File: src/rtl/latch_cond_pkg.sv
// Shared types and defaults for the latch input conditioner.
// Optional edge pulses are enabled with the LATCH_COND_EDGE_PULSE_EN macro.
package latch_cond_pkg;

   typedef enum logic [1:0] {
      STABLE_LO = 2'd0,
      CHK_HI    = 2'd1,
      STABLE_HI = 2'd2,
      CHK_LO    = 2'd3
   } deb_state_t;

   localparam int DEF_STABLE_CNT = 100000;
   localparam int DEF_CNT_W      = 17;

endpackage

File: src/rtl/latch_input_conditioner_debounce_channel.sv
// One debounce channel: 2-flop synchronizer, hold-time FSM/counter, registered clean output.
// With LATCH_COND_EDGE_PULSE_EN defined, also emits registered rise (and optionally fall) pulses.
module debounce_channel
   import latch_cond_pkg::*;
#(
   parameter int STABLE_CNT = DEF_STABLE_CNT,
   parameter int CNT_W      = DEF_CNT_W
`ifdef LATCH_COND_EDGE_PULSE_EN
   ,
   parameter int PULSE_W    = 1
`endif
) (
   input  logic clk,
   input  logic rst,
   input  logic raw,
   output logic clean
`ifdef LATCH_COND_EDGE_PULSE_EN
   ,
   output logic [PULSE_W-1:0] pulse
`endif
);

   localparam logic [CNT_W-1:0] CNT_MAX = CNT_W'(STABLE_CNT - 1);

   generate
      if (STABLE_CNT < 2) begin : g_bad_stable_cnt
         $error("debounce_channel: STABLE_CNT must be at least 2");
      end
      if ((STABLE_CNT - 1) >= (1 << CNT_W)) begin : g_bad_cnt_w
         $error("debounce_channel: CNT_W too narrow to hold STABLE_CNT-1");
      end
   endgenerate

   logic             s1;
   logic             s2;
   deb_state_t       state;
   deb_state_t       state_nxt;
   logic [CNT_W-1:0] cnt;
   logic [CNT_W-1:0] cnt_nxt;
   logic             clean_nxt;

   // The counter only advances while checking, and resets on every state entry,
   // so it saturates at CNT_MAX and cannot wrap.
   always_comb begin
      state_nxt = state;
      cnt_nxt   = cnt;
      case (state)
         STABLE_LO: begin
            if (s2) begin
               state_nxt = CHK_HI;
               cnt_nxt   = '0;
            end
         end
         CHK_HI: begin
            if (!s2) begin
               state_nxt = STABLE_LO;
               cnt_nxt   = '0;
            end else if (cnt == CNT_MAX) begin
               state_nxt = STABLE_HI;
            end else begin
               cnt_nxt = cnt + CNT_W'(1);
            end
         end
         STABLE_HI: begin
            if (!s2) begin
               state_nxt = CHK_LO;
               cnt_nxt   = '0;
            end
         end
         CHK_LO: begin
            if (s2) begin
               state_nxt = STABLE_HI;
               cnt_nxt   = '0;
            end else if (cnt == CNT_MAX) begin
               state_nxt = STABLE_LO;
            end else begin
               cnt_nxt = cnt + CNT_W'(1);
            end
         end
         default: begin
            state_nxt = STABLE_LO;
            cnt_nxt   = '0;
         end
      endcase
      clean_nxt = (state_nxt == STABLE_HI) || (state_nxt == CHK_LO);
   end

   always_ff @(posedge clk) begin
      if (rst) begin
         s1    <= 1'b0;
         s2    <= 1'b0;
         state <= STABLE_LO;
         cnt   <= '0;
         clean <= 1'b0;
      end else begin
         s1    <= raw;
         s2    <= s1;
         state <= state_nxt;
         cnt   <= cnt_nxt;
         clean <= clean_nxt;
      end
   end

`ifdef LATCH_COND_EDGE_PULSE_EN
   // Pulses are registered on the same edge as clean, so they coincide with
   // the first cycle of the new clean level. MSB is rise; bit 0 is fall when PULSE_W==2.
   generate
      if (PULSE_W == 2) begin : g_rise_fall
         always_ff @(posedge clk) begin
            if (rst) begin
               pulse <= '0;
            end else begin
               pulse <= {clean_nxt & ~clean, ~clean_nxt & clean};
            end
         end
      end else begin : g_rise
         always_ff @(posedge clk) begin
            if (rst) begin
               pulse <= '0;
            end else begin
               pulse <= PULSE_W'(clean_nxt & ~clean);
            end
         end
      end
   endgenerate
`endif

endmodule

File: src/rtl/latch_input_conditioner.sv
// Debounces the data and enable switches feeding a downstream D latch.
// Defining LATCH_COND_EDGE_PULSE_EN adds the d_rise, e_rise and e_fall pulse outputs.
module latch_input_conditioner
   import latch_cond_pkg::*;
#(
   parameter int STABLE_CNT = DEF_STABLE_CNT,
   parameter int CNT_W      = DEF_CNT_W
) (
   input  logic clk,
   input  logic rst,
   input  logic d_raw,
   input  logic e_raw,
   output logic d_clean,
   output logic e_clean
`ifdef LATCH_COND_EDGE_PULSE_EN
   ,
   output logic d_rise,
   output logic e_rise,
   output logic e_fall
`endif
);

   debounce_channel #(
      .STABLE_CNT (STABLE_CNT),
      .CNT_W      (CNT_W)
`ifdef LATCH_COND_EDGE_PULSE_EN
      ,
      .PULSE_W    (1)
`endif
   ) u_d (
      .clk   (clk),
      .rst   (rst),
      .raw   (d_raw),
      .clean (d_clean)
`ifdef LATCH_COND_EDGE_PULSE_EN
      ,
      .pulse (d_rise)
`endif
   );

   debounce_channel #(
      .STABLE_CNT (STABLE_CNT),
      .CNT_W      (CNT_W)
`ifdef LATCH_COND_EDGE_PULSE_EN
      ,
      .PULSE_W    (2)
`endif
   ) u_e (
      .clk   (clk),
      .rst   (rst),
      .raw   (e_raw),
      .clean (e_clean)
`ifdef LATCH_COND_EDGE_PULSE_EN
      ,
      .pulse ({e_rise, e_fall})
`endif
   );

endmodule

File: config.mk
export PLATFORM = asap7
export DESIGN_NAME = latch_input_conditioner
export DESIGN_NICKNAME = d
export VERILOG_FILES = /design/src/rtl/latch_cond_pkg.sv /design/src/rtl/latch_input_conditioner_debounce_channel.sv /design/src/rtl/latch_input_conditioner.sv
export SDC_FILE = /design/constraint.sdc
export NUM_CORES = 1
export LEC_CHECK = 0
export ABC_AREA = 1
export BUFFER_PORTS_ARGS = -buffer_cell BUFx4_ASAP7_75t_R
export CAP_MARGIN = 20
export CORE_ASPECT_RATIO = 0.8
export CORE_MARGIN = 1
export CORE_UTILIZATION = 40
export CORNER = TC
export CTS_CLUSTER_DIAMETER = 20
export DETAILED_ROUTE_END_ITERATION = 12
export PLACE_DENSITY = 0.58
export SYNTH_ARGS = -nofsm -noshare
export SYNTH_HDL_FRONTEND = slang
export SYNTH_SLANG_ARGS = --single-unit
File: constraint.sdc
# times in ps, capacitances in fF
create_clock -name clk -period 400 [get_ports clk]
set_input_delay 40 -clock clk [delete_from_list [all_inputs] [get_ports clk]]
set_output_delay 40 -clock clk [all_outputs]
set_load 2 [all_outputs]
==> results by group, run 1 <==
Run status
  – Status: finished, final reports clean

Floorplanning
  – Die width: 12.98 µm
  – Die ar.: approximately 140 µm²
  – Starting Density: approximately 41%
  – I/O pin total: 6
  – Num rows: 32
  – Die Y: around 11 µm
  – Total core area: 94.25 µm²

Worst setup path
  – Worst EP required: ~450 ps
  – Worst-path fanout max: 13
  – Crit path DAT: between 300 and 400 ps
  – Most frequent CP cell: NOR2x2
  – Crit-path max cell delay: ~60 ps
  – Critical Setup Path Class: register to register
  – Crit-path cells: XOR2x2 -> NOR2x2 -> INVx3 -> AO21x2 -> INVx6 -> OAI21x1 -> NOR2x2
  – CP Capture Type: register
  – Startpoint types: register
  – CP max-delay cell: DFFHQNx1
  – Cells on worst reg2reg path: 7

Timing
  – Slew at the pin closest to its max-slew limit: 110.7 ps
  – Final Max Slew Viols: 0
  – Final Hold Fails: 0
  – RSZ-0062 raised after global routing: no
  – Min cycle time layout: approximately 270 ps
  – Max Fclk: about 3.7 GHz
  – Setup-failing EPs final: 0
  – Final period util: between 60% and 70%
  – Hold_ws: around 3.6 ps
  – Final worst setup slack: between 100 and 150 ps
  – Sum Neg Setup Slack: 0 ps
  – Clock Skew: between 4 and 5 ps
  – Slew Limit Headroom: approximately 65%

Drt
  – Post-route DRC: 0
  – Drt first-iter violations: 39
  – Post-route ant nets: 0
  – M3 wire length: between 200 and 300 µm
  – M2 Wirelength: 313 µm
  – WL final: about 610 µm
  – Via/cell ratio: around 6
  – M4 routed WL: ~29 µm
  – Post-DR wirelength/cell: about 1.6 µm
  – Pre-Repair DR Iteration Count: 3
  – Via count: between 2,000 and 2,500

GRT
  – Overflow after GRT: 0
  – Total track usage: roughly 5.7%
  – Global-route wire length before repair: a little over 1000 µm
  – Largest net degree at the start of global routing: 14
  – Number of global-route vias before repair: 2,159

Clock tree
  – Root Buffer Master: BUFx4
  – Number of hold buffers added after cts: 0
  – CTS tree: built
  – CTS clock-pin slew for the worst setup and hold paths: between 20 and 30 ps
  – Clock buffer count from CTS: 5
  – Resized Gates After CTS: 0
  – Clk buf depth: 2
  – Postcts setup bufs: 0
  – Clock Latency Late Sink: roughly 58 ps
  – CTS sink cnt: 42
  – CTS H-tree lvls: 2

Logic synthesis
  – Post-Syn Instances: between 300 and 400
  – Async SR Flop Fraction: 0%
  – Leading area contributor after synthesis: DFFHQNx1
  – Top_reg_cell synth: DFFHQNx1
  – Avg Cell Area, Syn: roughly 0.12 µm²
  – Most common cell in the synthesized netlist: DFFHQNx1
  – YS warnings: 1
  – Netlist Area Pre-Place: about 39 µm²
  – Sequential-to-total area share from yosys stat: between 30% and 40%
  – Synth Net Count: roughly 320
  – Synth top area share: a little under a third
  – Ranking of synthesized cells by area: DFFHQNx1 (32%), NOR2x1 (9.1%), NAND2x1 (7.5%)
  – Flop and latch count out of synthesis: 42
  – Top cells by instance count after synthesis: DFFHQNx1 (42), NOR2x1 (40), INVx1 (39), NAND2x1 (33), OAI21x1 (23)
  – Post-synth cell types: 28

Placed design
  – Dpl cells: around 380
  – Dpl hpwl: 462.2 µm
  – Port Buf Inserts: 5
  – Dpl ws: 127.2 ps
  – Final RePlAce weighted congestion: around 0.54

Hold path
  – WHS Path Cells: 2
  – Worst min-delay path class: primary input to register

Pwr
  – PD cells: 5705 nW/µm²
  – Leakage: approximately 35 nW
  – Worst-case vdd ir drop: roughly 2600 µV
  – Total power: between 0.2 and 0.25 mW

Flow run
  – Max-capacitance violation count: 0

Final layout
  – Area grow syn2layout: 6.579%
  – Share of layout cells above drive strength 1: 23.05%
  – ANT cells: 0
  – Fillers: 493
  – Fin nets: roughly 320
  – Non-Filler Instances: just under 400
[cell usage in the layout (no fill, tap or decap), types with 2 or more instances in the layout]
cell,count
OA21x2,11
AND2x4,2
AND4x1,4
AND3x1,15
XOR2x2,2
OA211x2,2
NAND2x2,5
AND3x2,4
NAND2x1,33
AOI21x1,21
INVx2,2
OAI21x1,23
INVx3,3
NOR2x1,40
NOR2x2,9
BUFx4,10
NAND3x1,14
AO21x1,10
AND2x2,20
INVx1,39
DFFHQNx1,42
OR3x1,4
NOR3x1,2
[worst paths after layout]
check,from,end,slack (ps)
worst max-delay path,u_d.state[1],u_d.cnt[12],129
worst min-delay path,rst,u_d.state[1],4
worst max register to register,u_d.state[1],u_d.cnt[12],129
worst min register to register,u_d.s1,u_d.s2,49
[logic make-up (layout without fill, tap and decap cells)]
logic type,after synthesis,in the layout,share of synthesized area (%)
simple gates,152,152,40.23
compound gates,68,68,19.36
buf+inv,54,57,7.826
flops,42,42,31.76
xor+xnor,2,2,0.8318
[cell type report]
class	instances	area [µm²]	share of cell area [%]
Clock buffer	7	1.021	2.483
Clock inverter	1	0.07290	0.1774
Inverter	44	2.085	5.073
Multi-Input combinational cell	222	23.30	56.69
Sequential cell	42	12.25	29.80
Tap cell	64	1.866	4.541
Timing Repair Buffer	5	0.5103	1.242
[registers in the layout (all words and copies together), names as in the netlist]
register	cells
u_d.cnt	17
u_e.cnt	17
u_d.state	2
u_e.state	2
u_d.s1	1
u_d.s2	1
u_e.s1	1
u_e.s2	1
[per-layer routing]
layer	global-route usage (%)	vias up	part of all wire, %
M6	0	0	0
M5	1.190	0	0.99
M2	15.58	1295	52
M4	1.524	6	4.8
M7	0	-	0
M3	9.554	57	42
M1	-	1020	-
[power breakdown]
group          internal [mW]  total [mW]  switching, mW
Combinational        0.00416      0.0144         0.0102
Clock                 0.0510      0.0956         0.0446
Sequential             0.124       0.125       0.000553
[worst max-delay path: cells and delay by family, from the launching register on]
kind	cells	cell delay (ps)
buffers and inverters	2	45
AOI/OAI and AO/OA	2	65
DFF	1	59
xor gates and xnor gates	1	49
and+or+nand+nor	2	35
[stage by stage]
| step | instance area (µm²) | utilization [%] |
|---|---|---|
| floorplan | 38.56 | - |
| global placement | 40.01 | 42.45 |
| detailed placement | 40.01 | 42.45 |
| CTS | 41.10 | 43.61 |
| global route | 41.10 | 43.61 |
| finish | 41.10 | 43.61 |
No activity file was read; power rests on OpenSTA's default activity.
==> run 2, diff against run 1 <==
--- a/config.mk
+++ b/config.mk
@@ -14,7 +14,7 @@
 export CORNER = TC
 export CTS_CLUSTER_DIAMETER = 20
 export DETAILED_ROUTE_END_ITERATION = 12
-export PLACE_DENSITY = 0.58
+export PLACE_DENSITY = 0.6
 export SYNTH_ARGS = -nofsm -noshare
 export SYNTH_HDL_FRONTEND = slang
 export SYNTH_SLANG_ARGS = --single-unit
==> constraint.sdc (replaced) <==
# times in ps, capacitances in fF
create_clock -name clk -period 244 [get_ports clk]
set_input_delay 24.4 -clock clk [delete_from_list [all_inputs] [get_ports clk]]
set_output_delay 24.4 -clock clk [all_outputs]
set_load 2 [all_outputs]
==> results by group, run 2 (same netlist as run 1, synthesis figures left out) <==
Placed design
  – Port Buf Inserts: 5 (unchanged)
  – Dpl hpwl: 510.5 µm (+10%)
  – Dpl ws: 5.348 ps (-121.8 ps)
  – Final RePlAce weighted congestion: 0.5284 (-1.9%)

Clock tree
  – Root Buffer Master: BUFx4
  – CTS sink cnt: 42 (unchanged)
  – CTS H-tree lvls: 2 (unchanged)
  – CTS clock-pin slew for the worst setup and hold paths: 28 ps (about the same)
  – Clock buffer count from CTS: 5 (unchanged)
  – CTS tree: built
  – Clock Latency Late Sink: 58 ps (about the same)
  – Clk buf depth: 2 (unchanged)

Timing
  – Min cycle time layout: 239.1 ps (-31.99 ps)
  – Slew at the pin closest to its max-slew limit: 56.75 ps (-53.98 ps)
  – Sum Neg Setup Slack: 0 ps (unchanged)
  – Final Hold Fails: 0 (unchanged)
  – Final Max Slew Viols: 0 (unchanged)
  – Slew Limit Headroom: 82.27% (+17 points)
  – Clock Skew: 4.632 ps (+0.03099 ps)
  – Max Fclk: 4.182 GHz (+13%)
  – Final worst setup slack: 4.890 ps (-124.0 ps)
  – Final period util: 98.00% (+30 points)
  – Setup-failing EPs final: 0 (unchanged)
  – Hold_ws: 2.675 ps (-0.9248 ps)

Drt
  – Via/cell ratio: 6.114 (-1.0%)
  – Post-route DRC: 0 (unchanged)
  – Pre-Repair DR Iteration Count: 2 (-1)
  – Drt first-iter violations: 55 (+41%)
  – WL final: 661 µm (+9.3%)
  – Via count: 2,678 (+13%)
  – Post-DR wirelength/cell: 1.509 µm (-4.0%)
  – Post-route ant nets: 0 (unchanged)

Worst setup path
  – Crit path DAT: 296 ps (-23 ps)
  – Crit-path cells: NOR2x2 -> AND3x1 -> AND3x1 -> BUFx3 -> NAND2x1 -> OAI21x1 -> NOR2x2
  – Cells on worst reg2reg path: 7 (unchanged)
  – Reg2Reg Setup Slack: 5 ps (-124 ps)
  – Critical Setup Path Class: register to register
  – R2r endpoint: u_d.cnt[13]
  – Worst EP required: 301 ps (-147 ps)
  – Delay-heaviest family, CP: simple AND/OR/NAND/NOR gates
  – CP max-delay cell: DFFHQNx1
  – WP depth: 7 (unchanged)
  – Worst-path fanout max: 4 (-9)
  – Crit path to: u_d.cnt[13]
  – CP Capture Type: register
  – Critical path buffers and inverters: 1 (-1)
  – Crit-path max cell delay: 72 ps (+13 ps)
  – Origin of the worst setup path: u_d.cnt[4]
  – Startpoint types: register
  – Critical R2R Launch: u_d.cnt[4]

Final layout
  – Share of layout cells above drive strength 1: 34.22% (+11 points)
  – Largest regs: u_d.cnt (17), u_e.cnt (17)
  – Most frequent cells in the layout: BUFx3 (49), DFFHQNx1 (42), NOR2x1 (40)
  – Most common cell after layout, fill and taps aside: BUFx3
  – ANT cells: 0 (unchanged)
  – Area grow syn2layout: 17.81%
  – Fin nets: 377 (+16%)

Floorplanning
  – Die Y: 10.78 µm (unchanged)
  – Starting Density: 40.92% (unchanged)
  – Die width: 12.98 µm (unchanged)
  – Num rows: 32 (unchanged)
  – I/O pin total: 6 (unchanged)
  – Die ar.: 139.9 µm² (unchanged)
  – Total core area: 94.25 µm² (unchanged)

GRT
  – Global-route wire length before repair: 1076 µm (+5.8%)
  – Number of global-route vias before repair: 2,369 (+9.7%)
  – Total track usage: 5.969% (+0.28 points)
  – Overflow after GRT: 0 (unchanged)
  – Largest net degree at the start of global routing: 15 (+1)

Pwr
  – Worst-case vdd ir drop: 2420 µV (-5.6%)
  – Leakage: 43.83 nW (+26%)
  – PD cells: 7736 nW/µm² (+36%)

Run status
  – Status: finished, final reports clean

Flow run
  – Max-capacitance violation count: 0 (unchanged)

Hold path
  – Worst min-delay path class: primary input to register
## run 2: changes by cell type in the layout (fill, tap and decap cells not counted)
| cell | previous run | this run |
|---|---|---|
| BUFx3 | 0 | 49 |
| NAND2x2 | 5 | 6 |
| INVx5 | 0 | 1 |
| INVx3 | 3 | 4 |
| OA21x2 | 11 | 12 |
| NAND2x1 | 33 | 32 |
| BUFx2 | 1 | 3 |
| BUFx24 | 1 | 0 |
## run 2: power breakdown
| group | switching (mW) | internal (mW) | total, mW |
|---|---|---|---|
| combinational | 0.0185 | 0.0113 | 0.0299 |
| sequential | 0.000652 | 0.203 | 0.204 |
| clock | 0.0743 | 0.0433 | 0.118 |
## run 2: worst min path at each step
stage           start            to  slack, ps  cells past startpoint
6_report          rst  u_d.state[1]          3                      3
5_1_grt           rst  u_d.state[1]          2                      3
4_1_cts           rst  u_d.state[1]          3                      3
3_5_place_dp   u_e.s1        u_e.s2         49                      1
3_3_place_gp   u_d.s1        u_d.s2         49                      1
2_1_floorplan   d_raw        u_d.s1         31                      1
## run 2: layout make-up
class,instances,area (µm²)
Clock buffer,5,0.5103
Clock inverter,3,0.2479
Fill cell,515,48.81
Inverter,44,2.085
Multi-Input combinational cell,223,23.46
Sequential cell,42,12.25
Tap cell,64,1.866
Timing Repair Buffer,57,5.016
## run 2: layer usage
layer / GRT usage (%) / wire length (µm) / vias to the layer above
M7: 0 / 0 / -
M6: 0 / 0 / 0
M5: 0.9152 / 5 / 0
M4: 1.639 / 42 / 5
M3: 10.32 / 272 / 89
M2: 16.27 / 342 / 1456
M1: - / - / 1128
## run 2: per-stage QoR
step / total power [mW] / cell area, µm² / utilization [%] / std cells
4_1_cts: 0.3522 / 44.66 / 47.39 / 430
6_report: 0.3514 / 45.43 / 48.21 / 438
3_3_place_gp: 0.2398 / 43.68 / 46.35 / 419
5_1_grt: 0.3609 / 45.43 / 48.21 / 438
2_1_floorplan: 0.2350 / 38.56 / - / 318
3_5_place_dp: 0.2399 / 43.68 / 46.35 / 419
## run 2: timing repair
item                                    in CTS  in global routing
setup buffers                                0                  7
endpoints found under the setup margin       0                 15
endpoints found under the hold margin        9                  0
hold buffers                                 3                  0
resized for setup                            0                  1
## run 2: worst reg2reg max path, delay by kind of cell (launching register included)
| family | cells | stage delay, ps |
|---|---|---|
| buffers and inverters | 1 | 28 |
| AND/OR/NAND/NOR | 5 | 120 |
| flip-flops | 1 | 72 |
| AO/OA/AOI/OAI | 1 | 18 |
==> run 3, diff against run 2 <==
--- a/config.mk
+++ b/config.mk
@@ -17,4 +17,6 @@
 export PLACE_DENSITY = 0.6
 export SYNTH_ARGS = -nofsm -noshare
 export SYNTH_HDL_FRONTEND = slang
+export SYNTH_HIERARCHICAL = 1
+export SYNTH_MINIMUM_KEEP_SIZE = 0
 export SYNTH_SLANG_ARGS = --single-unit
==> results by group, run 3 <==
Pwr
  – Combinational power share: 5.5% (-3.0 points)
  – Clock network fraction of total power: 43.6% (+10 points)
  – Int Pwr: 0.3093 mW (+20%)
  – Sw frac: 22.77% (-3.8 points)
  – PD cells: 8623 nW/µm² (+11%)
  – Leakage: 44.36 nW (+1.2%)
  – Total power: 0.4006 mW (+14%)
  – Sequential share of power: 50.9% (-7.1 points)
  – Total net switching power: 0.09122 mW (-2.5%)
  – Worst-case vdd ir drop: 5392 µV (+120%)

Clock tree
  – CTS tree: built
  – Clock buffer count from CTS: 5 (unchanged)
  – CTS sink cnt: 42 (unchanged)
  – CTS clock-pin slew for the worst setup and hold paths: 28 ps (about the same)
  – Root Buffer Master: BUFx4
  – Clock Latency Late Sink: 58 ps (about the same)
  – Clk buf depth: 2 (unchanged)
  – CTS H-tree lvls: 2 (unchanged)

Final layout
  – Share of layout cells above drive strength 1: 31.35% (-2.9 points)
  – ANT cells: 0 (unchanged)
  – Largest regs: u_d/cnt (17), u_e/cnt (17)
  – Area grow syn2layout: 18.17%
  – Final instance area: 46.45 µm² (+2.2%)
  – Non-Filler Instances: 434 (-0.91%)
  – Fin nets: 373 (-1.1%)
  – Most frequent cells in the layout: NAND2x1 (46), DFFHQNx1 (42), INVx1 (41)
  – Most common cell after layout, fill and taps aside: NAND2x1

Logic synthesis
  – Flop and latch count out of synthesis: 42 (unchanged)
  – Netlist Area Pre-Place: 39.31 µm² (+1.9%)
  – Synth top area share: 31.16% (-0.60 points)
  – Top cells by instance count after synthesis: NAND2x1 (46), DFFHQNx1 (42), INVx1 (42), NOR2x1 (36), AND2x2 (22)
  – Post-Syn Instances: 320 (+0.63%)
  – Sequential-to-total area share from yosys stat: 31.16% (-0.60 points)
  – Async SR Flop Fraction: 0% (unchanged)
  – Avg Cell Area, Syn: 0.1228 µm² (+1.3%)
  – YS warnings: 34 (+33)
  – Most common cell in the synthesized netlist: NAND2x1
  – Ranking of synthesized cells by area: DFFHQNx1 (31%), NAND2x1 (10%), NOR2x1 (8.0%)
  – Synth Net Count: 324 (+0.62%)
  – Post-synth cell types: 26 (-7.1%)
  – Top_reg_cell synth: DFFHQNx1
  – Leading area contributor after synthesis: DFFHQNx1

Floorplanning
  – Num rows: 32 (unchanged)
  – Die width: 13.08 µm (+0.82%)
  – Die ar.: 142.2 µm² (+1.6%)
  – Starting Density: 41.30% (+0.38 points)
  – Total core area: 95.18 µm² (+0.99%)
  – I/O pin total: 6 (unchanged)
  – Die Y: 10.87 µm (+0.78%)

Worst setup path
  – Crit path DAT: 282 ps (-14 ps)
  – Critical path buffers and inverters: 0 (-1)
  – Crit-path max cell delay: 66 ps (-6 ps)
  – Critical R2R Launch: u_d/cnt[0]
  – CP max-delay cell: DFFHQNx1
  – Crit-path cells: NOR2x2 -> NAND2x2 -> NOR3x1 -> NAND2x1 -> AO21x1 -> AND3x1
  – Critical Setup Path Class: register to register
  – Origin of the worst setup path: u_d/cnt[0]
  – Startpoint types: register
  – Worst-path fanout max: 6 (+2)
  – CP Capture Type: register
  – Worst EP required: 289 ps (-12 ps)
  – Delay-heaviest family, CP: simple AND/OR/NAND/NOR gates

Drt
  – Via count: 2,633 (-1.7%)
  – WL final: 653 µm (-1.2%)
  – Post-DR wirelength/cell: 1.505 µm (-0.30%)
  – Pre-Repair DR Iteration Count: 3 (+1)
  – Via/cell ratio: 6.067 (-0.77%)
  – Drt first-iter violations: 36 (-35%)
  – Post-route ant nets: 0 (unchanged)
  – Post-route DRC: 0 (unchanged)

Timing
  – Min cycle time layout: 237.1 ps (-2.059 ps)
  – Final Hold Fails: 0 (unchanged)
  – Max Fclk: 4.218 GHz (+0.87%)
  – Slew at the pin closest to its max-slew limit: 69.08 ps (+12.33 ps)
  – Slew Limit Headroom: 78.41% (-3.9 points)
  – Final period util: 97.15% (-0.84 points)
  – Clock Skew: 3.887 ps (-0.7448 ps)
  – Final Max Slew Viols: 0 (unchanged)
  – Setup-failing EPs final: 0 (unchanged)
  – Hold_ws: 6.771 ps (+4.096 ps)
  – RSZ-0062 raised after global routing: yes

Placed design
  – Port Buf Inserts: 5 (unchanged)
  – Dpl cells: 418 (-0.24%)
  – Dpl hpwl: 510.3 µm (about the same)
  – Final RePlAce weighted congestion: 0.5575 (+5.5%)
  – Post-DP Area: 44.40 µm² (+1.6%)

Hold path
  – Hold_sp: e_raw
  – Worst min-delay path class: primary input to register

Run status
  – Status: finished, final reports clean

Flow run
  – Max-capacitance violation count: 0 (unchanged)

GRT
  – Largest net degree at the start of global routing: 15 (unchanged)
  – Total track usage: 5.840% (-0.13 points)
  – Global-route wire length before repair: 1088 µm (+1.1%)
  – Overflow after GRT: 0 (unchanged)
  – Number of global-route vias before repair: 2,478 (+4.6%)
run 3: worst paths after layout:
kind	end	cells past startpoint	slack [ps]
worst max-delay path	u_d/cnt[9]	6	7
worst max register to register	u_d/cnt[9]	6	7
worst min register to register	u_d/s2	1	47
worst min-delay path	u_e/s1	3	7
run 3: kinds of logic after synthesis:
group | after synthesis | share of synthesized area [%]
AND/OR/NAND/NOR | 150 | 39.39
AO/OA/AOI/OAI | 74 | 22.18
buffers and inverters | 52 | 6.454
flip-flops | 42 | 31.16
XOR/XNOR | 2 | 0.8160
run 3: area by class of cell:
cell class	instances	area, µm²
Sequential cell	42	12.25
Timing Repair Buffer	48	4.345
Tap cell	64	1.866
Fill cell	497	48.73
Clock buffer	7	1.152
Multi-Input combinational cell	226	24.65
Inverter	46	2.085
Clock inverter	1	0.1021
run 3: per-stage QoR:
step | utilization, % | worst slack [ps] | TNS, ps
CTS | 48.19 | 1.864 | 0
finish | 48.81 | 6.948 | 0
global placement | 46.65 | 3.705 | 0
global route | 48.81 | -2.464 | -4.773
floorplan | - | -3.744 | -19.15
detailed placement | 46.65 | -0.5210 | -0.5210
run 3: tightest hold or removal path, stage by stage:
cell	delay, ps
BUFx2	15
BUFx4	24
AND2x2	19
run 3: power groups by stage:
| stage | Combinational [mW] | Clock [mW] | Sequential, mW |
|---|---|---|---|
| after global routing | 0.0231 | 0.182 | 0.204 |
| after CTS | 0.0223 | 0.176 | 0.204 |
| after global placement | 0.0215 | 0 | 0.213 |
| after floorplan | 0.0148 | 0 | 0.213 |
| after detailed placement | 0.0215 | 0 | 0.213 |
| final | 0.0221 | 0.175 | 0.204 |
run 3: layer usage:
metal	wire [µm]	GRT usage, %
M5	3	0.8547
M6	0	0
M7	0	0
M3	290	10.47
M2	325	15.73
M4	33	1.515
run 3: what timing repair did:
action                                  4_1_cts  5_1_grt
endpoints found under the setup margin        0       13
hold buffers                                  3        0
resized for setup                             0        2
endpoints found under the hold margin        10        0
setup buffers                                 0        5
